[config.mk]
export PLATFORM = asap7
export DESIGN_NAME = pipe_stage_skid
export DESIGN_NICKNAME = d
export VERILOG_FILES = /design/src/rtl/pipe_stage_skid.sv
export SDC_FILE = /design/constraint.sdc
export NUM_CORES = 1
export LEC_CHECK = 0
export CORE_MARGIN = 0.5
export CORE_UTILIZATION = 45
export CORNER = TC
export DETAILED_ROUTE_END_ITERATION = 10
export DONT_BUFFER_PORTS = 1
export HOLD_SLACK_MARGIN = 3.0
export SYNTH_ARGS = -nofsm -noshare
export SYNTH_HDL_FRONTEND = slang
export SYNTH_SLANG_ARGS = --single-unit
[constraint.sdc]
# times in ps, capacitances in fF
create_clock -name clk -period 330 [get_ports clk]
set_input_delay 49.5 -clock clk [delete_from_list [all_inputs] [get_ports clk]]
set_output_delay 49.5 -clock clk [all_outputs]
set_load 10 [all_outputs]
[src/rtl/pipe_stage_skid.sv]
// Valid/ready pipeline stage with a 2-entry skid buffer, global hold, flush,
// occupancy reporting and a saturating back-pressure counter.
module pipe_stage_skid #(
    parameter int DATA_W = 32,
    parameter int CNT_W  = 16
) (
    input  logic              clk,
    input  logic              rst_n,
    input  logic              le,
    input  logic              FlushIn,
    input  logic              ValidIn,
    output logic              ReadyOut,
    input  logic [DATA_W-1:0] DataIn,
    output logic              ValidOut,
    input  logic              ReadyIn,
    output logic [DATA_W-1:0] DataOut,
    output logic [1:0]        Occupancy,
    output logic [CNT_W-1:0]  StallCount
);

    typedef enum logic [1:0] {
        EMPTY = 2'd0,
        ONE   = 2'd1,
        FULL  = 2'd2
    } state_t;

    state_t            state;
    state_t            stateNext;
    logic [DATA_W-1:0] mainP0;
    logic [DATA_W-1:0] skidP0;
    logic              acc;
    logic              rel;
    logic              loadMainIn;
    logic              loadMainSkid;
    logic              loadSkid;
    logic              stallEvt;

    function automatic logic [CNT_W-1:0] satInc(input logic [CNT_W-1:0] v);
        return (&v) ? v : v + 1'b1;
    endfunction

    // ReadyOut depends only on registered state and le, never on ValidIn/ReadyIn.
    assign ReadyOut = (state != FULL) & le;
    assign ValidOut = (state != EMPTY);
    assign DataOut  = mainP0;
    assign acc      = ValidIn & ReadyOut;
    assign rel      = ValidOut & ReadyIn & le;
    assign stallEvt = le & ~FlushIn & ValidOut & ~ReadyIn;

    always_comb begin
        case (state)
            ONE:     Occupancy = 2'd1;
            FULL:    Occupancy = 2'd2;
            default: Occupancy = 2'd0;
        endcase
    end

    always_ff @(posedge clk) begin
        if (!rst_n) begin
            state <= EMPTY;
        end else begin
            state <= stateNext;
        end
    end

    // Flush wins over the hold so a squash is never lost while the stage is frozen.
    always_comb begin
        stateNext    = state;
        loadMainIn   = 1'b0;
        loadMainSkid = 1'b0;
        loadSkid     = 1'b0;
        if (FlushIn) begin
            stateNext = EMPTY;
        end else if (le) begin
            case (state)
                EMPTY: begin
                    if (acc) begin
                        stateNext  = ONE;
                        loadMainIn = 1'b1;
                    end
                end
                ONE: begin
                    if (acc && rel) begin
                        loadMainIn = 1'b1;
                    end else if (acc) begin
                        stateNext = FULL;
                        loadSkid  = 1'b1;
                    end else if (rel) begin
                        stateNext = EMPTY;
                    end
                end
                FULL: begin
                    if (rel) begin
                        stateNext    = ONE;
                        loadMainSkid = 1'b1;
                    end
                end
                default: stateNext = EMPTY;
            endcase
        end
    end

    // ---- data stage p0: main (output) and skid registers ----
    always_ff @(posedge clk) begin
        if (!rst_n) begin
            mainP0 <= '0;
            skidP0 <= '0;
        end else begin
            if (loadMainIn) begin
                mainP0 <= DataIn;
            end else if (loadMainSkid) begin
                mainP0 <= skidP0;
            end
            if (loadSkid) begin
                skidP0 <= DataIn;
            end
        end
    end

    always_ff @(posedge clk) begin
        if (!rst_n) begin
            StallCount <= '0;
        end else if (stallEvt) begin
            StallCount <= satInc(StallCount);
        end
    end

endmodule

Word-level counts from Yosys, hierarchy flattened
Cells that the tools add are included.
{"block": "op_classes", "addsub": 1, "eq_ne": 7, "mux": 22, "bitwise": 11, "reduce_logical": 8}
{"cell": "$mux W32", "count": 2}
{"cell": "$add A16 B1 Y16 const B", "count": 1}
{"cell": "$reduce_and A16 Y1", "count": 1}
{"cell": "$mux W1", "count": 12}
{"cell": "$mux W2", "count": 5}
{"cell": "$ne A2 B2 Y1 const B", "count": 4}
{"cell": "$and A1 B1 Y1", "count": 7}
{"cell": "$pmux W2 S3", "count": 1}
{"cell": "$reduce_and A5 Y1", "count": 1}
{"cell": "$not A1 Y1", "count": 4}
{"cell": "$pmux W2 S2", "count": 1}
{"cell": "$reduce_bool A2 Y1", "count": 2}
{"cell": "$ne A3 B3 Y1 const B", "count": 1}
{"cell": "$eq A2 B1 Y1 const B", "count": 1}
{"cell": "$eq A2 B2 Y1 const B", "count": 1}
{"cell": "$logic_not A2 Y1", "count": 1}
{"cell": "$pmux W1 S2", "count": 1}
{"cell": "$reduce_and A2 Y1", "count": 1}
{"cell": "$reduce_or A2 Y1", "count": 1}
{"cell": "$logic_and A1 B1 Y1", "count": 1}
{"block": "totals", "ff_bits": 82, "input_bits": 38, "out_inout_bits": 52}

Logic depth before layout (Yosys ltp)
Gate-level depths: netlist of run 1.
{"block": "logic_depth", "depth_word": 9, "mapped_depth": 8, "mapped_depth_nobuf": 6}

Least setup slack after synthesis of run 1
Ideal clock, no wire load.
{"block": "synth_timing", "kind": "register to register", "from": "reg state[0]", "to": "reg StallCount[8]", "arrival_time_ps": 272.4, "t_required_ps": 309.9, "path_slack_ps": 37.5, "stages_incl_launch_ff": 9, "synth_period_minus_slack_ps": 292.5, "path_cell_list": "DFFHQNx1 > BUFx2 > AND2x2 > INVx2 > AND4x1 > BUFx3 > AND4x1 > AO21x1 > OA211x2"}
{"block": "synth_between", "elab_chain_cells": 4}
{"element": "start: declaration", "line_no": "27", "source": "state_t state;"}
{"element": "start signal: assignment", "line_no": "62", "source": "state <= stateNext;"}
{"element": "$reduce_bool A2 Y1", "line_no": "44", "source": "assign ValidOut = (state != EMPTY);"}
{"element": "via ValidOut", "line_no": "14", "source": "output logic ValidOut,"}
{"element": "$and A1 B1 Y1 (2 in series)", "line_no": "48", "source": "assign stallEvt = le & ~FlushIn & ValidOut & ~ReadyIn;"}
{"element": "$reduce_and A2 Y1 (no source line)"}
{"element": "end signal: assignment", "line_no": "124", "source": "StallCount <= satInc(StallCount);"}
{"element": "end: declaration", "line_no": "18", "source": "output logic [CNT_W-1:0] StallCount"}
The timed path passes the listed nets, and every way through them passes these cells.
A chain may end at the register's enable or synchronous reset.

Final worst setup path of run 1
{"block": "layout_timing", "from": "reg state[1]", "to": "out ReadyOut"}
{"block": "layout_between", "elab_chain_cells": 2}
{"element": "$ne A2 B2 Y1", "line_no": "43", "source": "assign ReadyOut = (state != FULL) & le;"}
{"element": "$and A1 B1 Y1", "line_no": "43"}
{"element": "end: declaration", "line_no": "12", "source": "output logic ReadyOut,"}
Every way passes these cells.

==> impl_metrics.py, run 1 <==
metrics = {
    "outcome": {
        "status": "completed",
    },
    "global_routing": {
        "grt_pass1_vias": 3600,
        "grt_start_max_net_pins": 40,
        "grt_use_m3": 0.168,
        "grt_pass1_wl_um": 1700,
        "grt-busiest-layer": "M2",
        "m4_usage": 0.0386,
        "grt_util_m2": 0.203,
        "track_usage": 0.0904,
        "gr-total-overflow": 0,
    },
    "layout": {
        "layout_common_cells": "DFFHQNx1, OA211x2, NAND2x1, INVx1, AND2x2",
        "final_common_cell": "DFFHQNx1",
        "layout.cells.non_filler": 551,
        "final_util": 0.499,
        "drive_gt1_frac": 0.478,
        "fin_nets": 505,
        "n_antenna_cell": 0,
        "stdcell_area_um2": 61.4,
        "syn_to_final_growth_pct": 9.29,
    },
    "clock_tree": {
        "worstSkewPairLatency_ps": 63,
        "clk_pin_slew_ps": 23,
        "h-tree-depth": 3,
        "cts_setup_buffers": 0,
        "cts.path.max_buffers": 2,
        "cts_made_buffers": 9,
        "root_buffer": "BUFx4",
        "cts_tree": "done",
        "cts_num_sinks": 82,
    },
    "timing": {
        "fmax_mhz": 3220,
        "min_period_over_period": 0.940,
        "slew_headroom": 0.513,
        "drv_slew": 0,
        "fin_ws_ps": 19.8,
        "setup_viol": 0,
        "skew_ps": 3.71,
        "setup_tns_ps": 0,
        "worstMarginPinSlew_ps": 156,
        "hold-worst-slack_ps": 8.44,
        "rsz0062_at_grt": "false",
        "hold_viol": 0,
        "min_period_ps": 310,
    },
    "floorplanning": {
        "rows": 41,
        "initial_core_util": 0.456,
        "core_um2": 123,
        "die_x_um": 12.2,
        "floorplan.die_area_um2": 148,
        "die_h_um": 12.2,
        "io_pins": 90,
    },
    "power": {
        "power.switching_mw": 0.124,
        "power_frac_comb": 0.100,
        "ir_worst_vdd_v": 0.00396,
        "p_total_mw": 0.513,
        "leakage_nw": 62.4,
        "power_density_mw_per_mm2": 8360,
        "p_sw_frac": 0.242,
        "clkPwrFrac": 0.315,
        "pwr-share-seq": 0.585,
        "intPower_mw": 0.389,
    },
    "placed_design": {
        "placed_area_um2": 57.4,
        "hpwl_um": 623,
        "gp_congestion": 0.544,
        "portBuffers": 0,
        "post-place-cells": 502,
        "dpl_worst_slack_ps": 35.9,
    },
    "hold_path": {
        "hp-class": "in2reg",
    },
    "route": {
        "wl_per_cell_um": 1.92,
        "first_pass_iters": 4,
        "drc": 0,
        "ant_nets": 0,
        "via_count": 3763,
        "route.final.wire_length_um": 1060,
        "first_iter_violations": 90,
        "viasPerCell": 6.83,
    },
    "setup_path": {
        "worstPathRequired_ps": 281,
        "critical-path-top-delay-family": "simple AND/OR/NAND/NOR gates",
        "cp_num_buf_inv": 1,
        "worstSetupStartpointType": "flip-flop",
        "critPathMaxStageDelay_ps": 68,
        "critPathCaptureType": "primary output",
        "worstPathArrival_ps": 261,
        "crit_fanout": 6,
        "crit_type": "reg2out",
        "path_cells": "INVx1 > AND2x2 > NOR2x1",
        "cpMaxStageDelayCell": "DFFHQNx1",
    },
    "yosys": {
        "synth_seq_area_share": 0.426,
        "avgSynthCellArea_um2": 0.128,
        "ys_types": 27,
        "synth_top_area_cell": "DFFHQNx1",
        "syn-cell-area_um2": 56.2,
        "synthTopCellsByArea": "DFFHQNx1, OA211x2, NAND2x1",
        "ys_ff_latch": 82,
        "ys_warn_count": 1,
        "syn_nets": 477,
        "netlist_instances": 439,
        "yosysTopAreaCellShare": 0.426,
    },
    "run": {
        "drv_cap": 0,
    },
}
## synth_stat cells
cell,count
DFFHQNx1,82
AO22x1,1
NAND2x1,68
AND4x1,6
NAND3x1,1
INVx2,1
INVx1,56
OR3x1,2
OR2x2,3
AND2x2,44
OA211x2,70
AND3x1,3
AOI21x1,2
OR5x1,3
AND4x2,1
OAI21x1,2
NOR3x1,3
BUFx2,28
BUFx6f,1
XNOR2x2,7
OA21x2,36
BUFx3,2
OR4x2,1
OR4x1,3
NOR2x1,4
AO21x1,7
AND5x1,2
## metal layers
| layer | vias up | routed length (um) | share of wire |
|---|---|---|---|
| M3 | 211 | 470 | 0.44 |
| M5 | 0 | 52 | 0.049 |
| M1 | 1520 | - | - |
| M7 | - | 0 | 0 |
| M4 | 69 | 111 | 0.10 |
| M6 | 0 | 0 | 0 |
| M2 | 1963 | 426 | 0.40 |
## power by group through the flow
stage / logic [mW] / registers, mW / clock network (mW)
3_3_place_gp: 0.0408 / 0.313 / 0
6_report: 0.0511 / 0.300 / 0.162
2_1_floorplan: 0.0428 / 0.313 / 0
5_1_grt: 0.0533 / 0.301 / 0.174
4_1_cts: 0.0509 / 0.300 / 0.166
3_5_place_dp: 0.0409 / 0.313 / 0
## flip-flops by register name (all words and copies together), names as in the netlist
name        flops
DataOut        32
StallCount     16
skidP0         32
state           2
## repair_timing
| item | 4_1_cts | 5_1_grt |
|---|---|---|
| hold buffers | 34 | 2 |
| hold endpoints to repair | 71 | 5 |
| resized for setup | 0 | 0 |
## logic make-up after synthesis
| group | share of synthesized area |
|---|---|
| xor+xnor | 0.0200 |
| buf+inv | 0.0867 |
| compound gates | 0.232 |
| flops | 0.426 |
| simple gates | 0.235 |
## worst paths after layout
kind | start | endpoint | cells after the start | slack [ps]
worst min-delay path | rst_n | skidP0[27] | 1 | 8
worst min register to register | StallCount[15] | StallCount[15] | 1 | 56
worst max-delay path | state[1] | ReadyOut | 3 | 20
worst max register to register | StallCount[7] | StallCount[11] | 5 | 32
## final cells by class
class                   instances  area (um2)
inverters                      57        2.51
well taps                      82        2.39
fillers                       641        61.7
flip-flops and latches         82        23.9
multi-input cells             269        27.4
clock buffers                  13        1.34
repair buffers                 48        3.85
(Power assumes the default switching activity.)
==> run 2, diff against run 1 <==
- CORE_MARGIN: 0.5 -> unset
- SLEW_MARGIN: unset -> 5
- clock period: 330 -> 310 ps (I/O delays scaled with it)
==> run 2 against run 1 <==
Register-to-register slack worse by 19 ps. Final area up 4.5%. Sequential cell count unchanged. Wire length up 6.4%. Power up 15%. Largest cell class unchanged. Largest power group unchanged.
==> impl_metrics.py, run 2 (synthesis gave the netlist of run 1 again) <==
metrics = {
    "outcome": {
        "status": "completed",
    },
    "timing": {
        "min_period_over_period": 0.959,
        "rsz0062_at_grt": "false",
        "setup_tns_ps": 0,
        "fmax_mhz": 3360,
        "hold_viol": 0,
        "skew_ps": 4.08,
        "min_period_ps": 297,
        "slew_headroom": 0.505,
        "hold-worst-slack_ps": 7.70,
        "drv_slew": 0,
        "worstMarginPinSlew_ps": 158,
        "setup_viol": 0,
    },
    "clock_tree": {
        "cts_num_sinks": 82,
        "h-tree-depth": 3,
        "cts_made_buffers": 9,
        "cts_setup_buffers": 0,
        "cts.path.max_buffers": 2,
        "clk_pin_slew_ps": 24,
        "cts_tree": "done",
        "worstSkewPairLatency_ps": 63,
        "root_buffer": "BUFx4",
    },
    "floorplanning": {
        "floorplan.die_area_um2": 174,
        "core_um2": 123,
        "die_h_um": 13.2,
        "io_pins": 90,
        "die_x_um": 13.2,
        "rows": 41,
        "initial_core_util": 0.456,
    },
    "setup_path": {
        "regToRegStartpoint": "StallCount[9]",
        "crit_fanout": 9,
        "worstSetupStartpointType": "flip-flop",
        "path_cells": "OR5x1 > OR4x1 > NAND2x1 > OA211x2 > OR2x2",
        "worstPathArrival_ps": 349,
        "ff2ff_setup_slack_ps": 13,
        "worstPathRequired_ps": 361,
        "crit_type": "reg2reg",
        "cpMaxStageDelayCell": "OR4x1",
        "rr_endpoint": "StallCount[11]",
        "r2r_cells": 5,
        "critPathCaptureType": "flip-flop",
        "critPathMaxStageDelay_ps": 64,
    },
    "hold_path": {
        "whs_endpoint": "StallCount[11]",
        "min-delay-start": "rst_n",
        "hp-class": "in2reg",
        "hold_depth": 2,
    },
    "layout": {
        "drive_gt1_frac": 0.512,
        "n_antenna_cell": 0,
        "final_common_cell": "DFFHQNx1",
        "final_util": 0.521,
        "seqCellArea_um2": 23.9,
        "layout_common_cells": "DFFHQNx1, OA211x2, NAND2x1, BUFx2, INVx1",
        "syn_to_final_growth_pct": 14.2,
        "stdcell_area_um2": 64.2,
        "multi_input_area_um2": 27.5,
        "fin_nets": 533,
        "nFillCells": 621,
    },
    "power": {
        "leakage_nw": 66.2,
        "ir_worst_vdd_v": 0.00534,
        "power_density_mw_per_mm2": 9230,
    },
    "route": {
        "drc": 0,
        "wl_per_cell_um": 1.94,
        "first_iter_violations": 96,
        "wl_m4_um": 113,
        "wirelength_m2_um": 438,
        "ant_nets": 0,
        "route.final.wire_length_um": 1130,
        "viasPerCell": 6.76,
        "via_count": 3937,
        "first_pass_iters": 4,
        "wl_m3_um": 520,
    },
    "global_routing": {
        "track_usage": 0.0790,
        "grt_pass1_wl_um": 1780,
        "grt_pass1_vias": 3610,
        "grt_start_max_net_pins": 41,
        "gr-total-overflow": 0,
    },
    "placed_design": {
        "hpwl_um": 680,
        "gp_congestion": 0.534,
        "portBuffers": 0,
        "placed_area_um2": 58.1,
    },
    "run": {
        "drv_cap": 0,
    },
}
## run 2: power breakdown
part           switching, mW  internal (mW)  total [mW]
clock network          0.103          0.108       0.211
registers            0.00169          0.318       0.320
logic                 0.0369         0.0247      0.0617
total                  0.142          0.450       0.593
## run 2: worst max path at each step
stage,start,to,slack [ps]
after CTS,state[1],ReadyOut,2
after floorplan,state[0],StallCount[8],17
after detailed placement,StallCount[9],StallCount[11],19
after global placement,StallCount[9],StallCount[11],22
final,StallCount[9],StallCount[11],13
after global routing,StallCount[9],StallCount[11],0.5
## run 2: worst max-delay path, delay by kind of cell (launching register included)
kind | cells | cell delay (ps)
compound gates | 1 | 36
flops | 1 | 63
simple gates | 4 | 186
## run 2: metrics by stage
stage	power [mW]	setup WS, ps	cells
finish	0.593	12.6	582
global route	0.609	0.529	582
CTS	0.593	2.11	563
detailed placement	0.377	19.0	509
global placement	0.377	21.8	509
floorplan	0.379	17.5	439
## run 2: what timing repair did
action | CTS | global route
hold buffers | 38 | 19
setup endpoints to repair | 0 | 1
resized for setup | 0 | 1
hold endpoints to repair | 73 | 19
## run 2: final cells by class
type                       count  share of cell area
multi-input combinational    269               0.428
sequential                    82               0.373
timing repair buffer          76              0.0943
inverter                      57              0.0391
tap                           82              0.0373
clock buffer                  16              0.0291
## run 2: routing by layer
metal / GRT usage / vias up / part of all wire
M1: - / 1579 / -
M2: 0.171 / 2071 / 0.39
M3: 0.149 / 226 / 0.46
M4: 0.0341 / 61 / 0.10
M5: 0.0349 / 0 / 0.050
M6: 0 / 0 / 0
M7: 0 / - / 0
==> run 3, diff against run 2 <==
- CORE_UTILIZATION: 45 -> 60
- PLACE_DENSITY: unset -> 0.78
==> run 3 against run 2 <==
Die area decreased by 21%. Clock skew increased by 2.3 ps. Largest power group unchanged. Clock power increased by 11%. Combinational power decreased by 2%. Worst setup slack improved by 0.42 ps. Register-to-register slack about the same. Sequential power about the same. Critical endpoint unchanged.
==> impl_metrics.py, run 3 (synthesis gave the netlist of run 1 again) <==
metrics = {
    "setup_path": {
        "cpMaxStageDelayCell": "DFFHQNx1",
        "worstSetupStartpointType": "flip-flop",
        "critPathMaxStageDelay_ps": 67,
        "crit_fanout": 9,
        "path_cells": "OR5x1 > OR4x1 > NAND2x1 > OA211x2 > OR2x2",
        "crit_type": "reg2reg",
        "worstPathArrival_ps": 355,
        "cp-startpoint": "StallCount[9]",
        "regToRegStartpoint": "StallCount[9]",
        "critPathCaptureType": "flip-flop",
        "ff2ff_setup_slack_ps": 13,
        "rr_endpoint": "StallCount[11]",
        "setup.worst_path.end": "StallCount[11]",
        "r2r_cells": 5,
        "worstPathRequired_ps": 368,
    },
    "layout": {
        "syn_to_final_growth_pct": 12.6,
        "seqCellArea_um2": 23.9,
        "nFillCells": 480,
        "layout_common_cells": "DFFHQNx1, OA211x2, NAND2x1, BUFx2, INVx1",
        "multi_input_area_um2": 27.5,
        "final_common_cell": "DFFHQNx1",
        "n_antenna_cell": 0,
        "drive_gt1_frac": 0.499,
        "final_util": 0.697,
        "fin_nets": 521,
    },
    "clock_tree": {
        "cts.path.max_buffers": 2,
        "worstSkewPairLatency_ps": 67,
        "cts_num_sinks": 82,
        "cts_tree": "done",
        "h-tree-depth": 3,
        "clk_pin_slew_ps": 41,
        "cts_setup_buffers": 0,
        "root_buffer": "BUFx2",
        "cts_made_buffers": 9,
    },
    "global_routing": {
        "gr-total-overflow": 0,
        "grt_pass1_vias": 3544,
        "track_usage": 0.0894,
        "grt_pass1_wl_um": 1620,
        "grt_start_max_net_pins": 78,
    },
    "route": {
        "first_iter_violations": 165,
        "first_pass_iters": 3,
        "ant_nets": 0,
        "drc": 0,
        "route.final.wire_length_um": 1000,
        "via_count": 3811,
        "viasPerCell": 6.84,
        "wl_per_cell_um": 1.80,
    },
    "power": {
        "p_sw_frac": 0.237,
        "leakage_nw": 65.7,
        "power_density_mw_per_mm2": 9680,
        "power.switching_mw": 0.145,
        "intPower_mw": 0.467,
        "ir_worst_vdd_v": 0.00365,
        "clkPwrFrac": 0.382,
        "p_total_mw": 0.613,
        "power_frac_comb": 0.098,
        "pwr-share-seq": 0.520,
    },
    "hold_path": {
        "hp-class": "in2reg",
    },
    "floorplanning": {
        "die_x_um": 11.7,
        "io_pins": 90,
        "core_um2": 90.8,
        "die_h_um": 11.7,
        "rows": 35,
        "initial_core_util": 0.618,
        "floorplan.die_area_um2": 136,
    },
    "run": {
        "drv_cap": 0,
    },
    "placed_design": {
        "portBuffers": 0,
        "hpwl_um": 639,
        "gp_congestion": 0.543,
    },
    "outcome": {
        "status": "completed",
    },
    "timing": {
        "min_period_ps": 297,
        "setup_viol": 0,
        "hold_viol": 0,
        "worstMarginPinSlew_ps": 257,
        "skew_ps": 6.36,
        "min_period_over_period": 0.958,
        "fmax_mhz": 3370,
        "slew_headroom": 0.197,
        "drv_slew": 0,
        "rsz0062_at_grt": "false",
        "setup_tns_ps": 0,
    },
}
run 3: cell types whose count changed in the layout (fill, tap and decap cells not counted), sizes merged:
cell,delta
INV,+1
BUF,-14
run 3: area by class of cell:
class | count | share of cell area
flip-flops and latches | 82 | 0.378
clock buffers | 14 | 0.0325
repair buffers | 64 | 0.0818
well taps | 70 | 0.0323
multi-input cells | 269 | 0.435
clock inverters | 1 | 0.00115
inverters | 57 | 0.0396
run 3: power by group through the flow:
stage | clock, mW | sequential [mW] | combinational, mW
2_1_floorplan | 0 | 0.333 | 0.0456
3_3_place_gp | 0 | 0.333 | 0.0433
3_5_place_dp | 0 | 0.333 | 0.0436
4_1_cts | 0.236 | 0.319 | 0.0574
5_1_grt | 0.243 | 0.319 | 0.0627
6_report | 0.234 | 0.319 | 0.0602
run 3: metrics by stage:
stage	hold slack (ps)	instances	setup WS (ps)	area (um2)
final	8.31	557	13.1	63.3
after global routing	3.08	557	4.61	63.3
after CTS	3.41	543	7.39	62.2
after detailed placement	54.4	493	18.9	57.5
after global placement	53.5	493	24.4	57.5
after floorplan	54.2	439	17.5	56.2
run 3: worst max-delay path, delay by kind of cell (launching register included):
| family | cells | cell delay (ps) |
|---|---|---|
| simple gates | 4 | 186 |
| flops | 1 | 67 |
| compound gates | 1 | 36 |
run 3: timing repair:
action,4_1_cts,5_1_grt
endpoints found under the hold margin,79,14
resized for setup,1,1
hold buffers,35,14
endpoints found under the setup margin,1,1
pin swaps,0,1
run 3: worst min path at each step:
| stage | from | endpoint | cells past startpoint |
|---|---|---|---|
| after floorplan | StallCount[15] | StallCount[15] | 1 |
| final | DataIn[8] | skidP0[8] | 2 |
| after detailed placement | rst_n | StallCount[0] | 2 |
| after global routing | DataIn[25] | skidP0[25] | 2 |
| after global placement | rst_n | StallCount[0] | 2 |
| after CTS | DataIn[15] | skidP0[15] | 2 |
run 3: layer usage:
layer	vias to the layer above	global-route usage	wire, um
M7	-	0	0
M6	0	0	0
M5	0	0.0318	48
M4	60	0.0399	111
M3	225	0.173	465
M2	1972	0.194	378
M1	1554	-	-
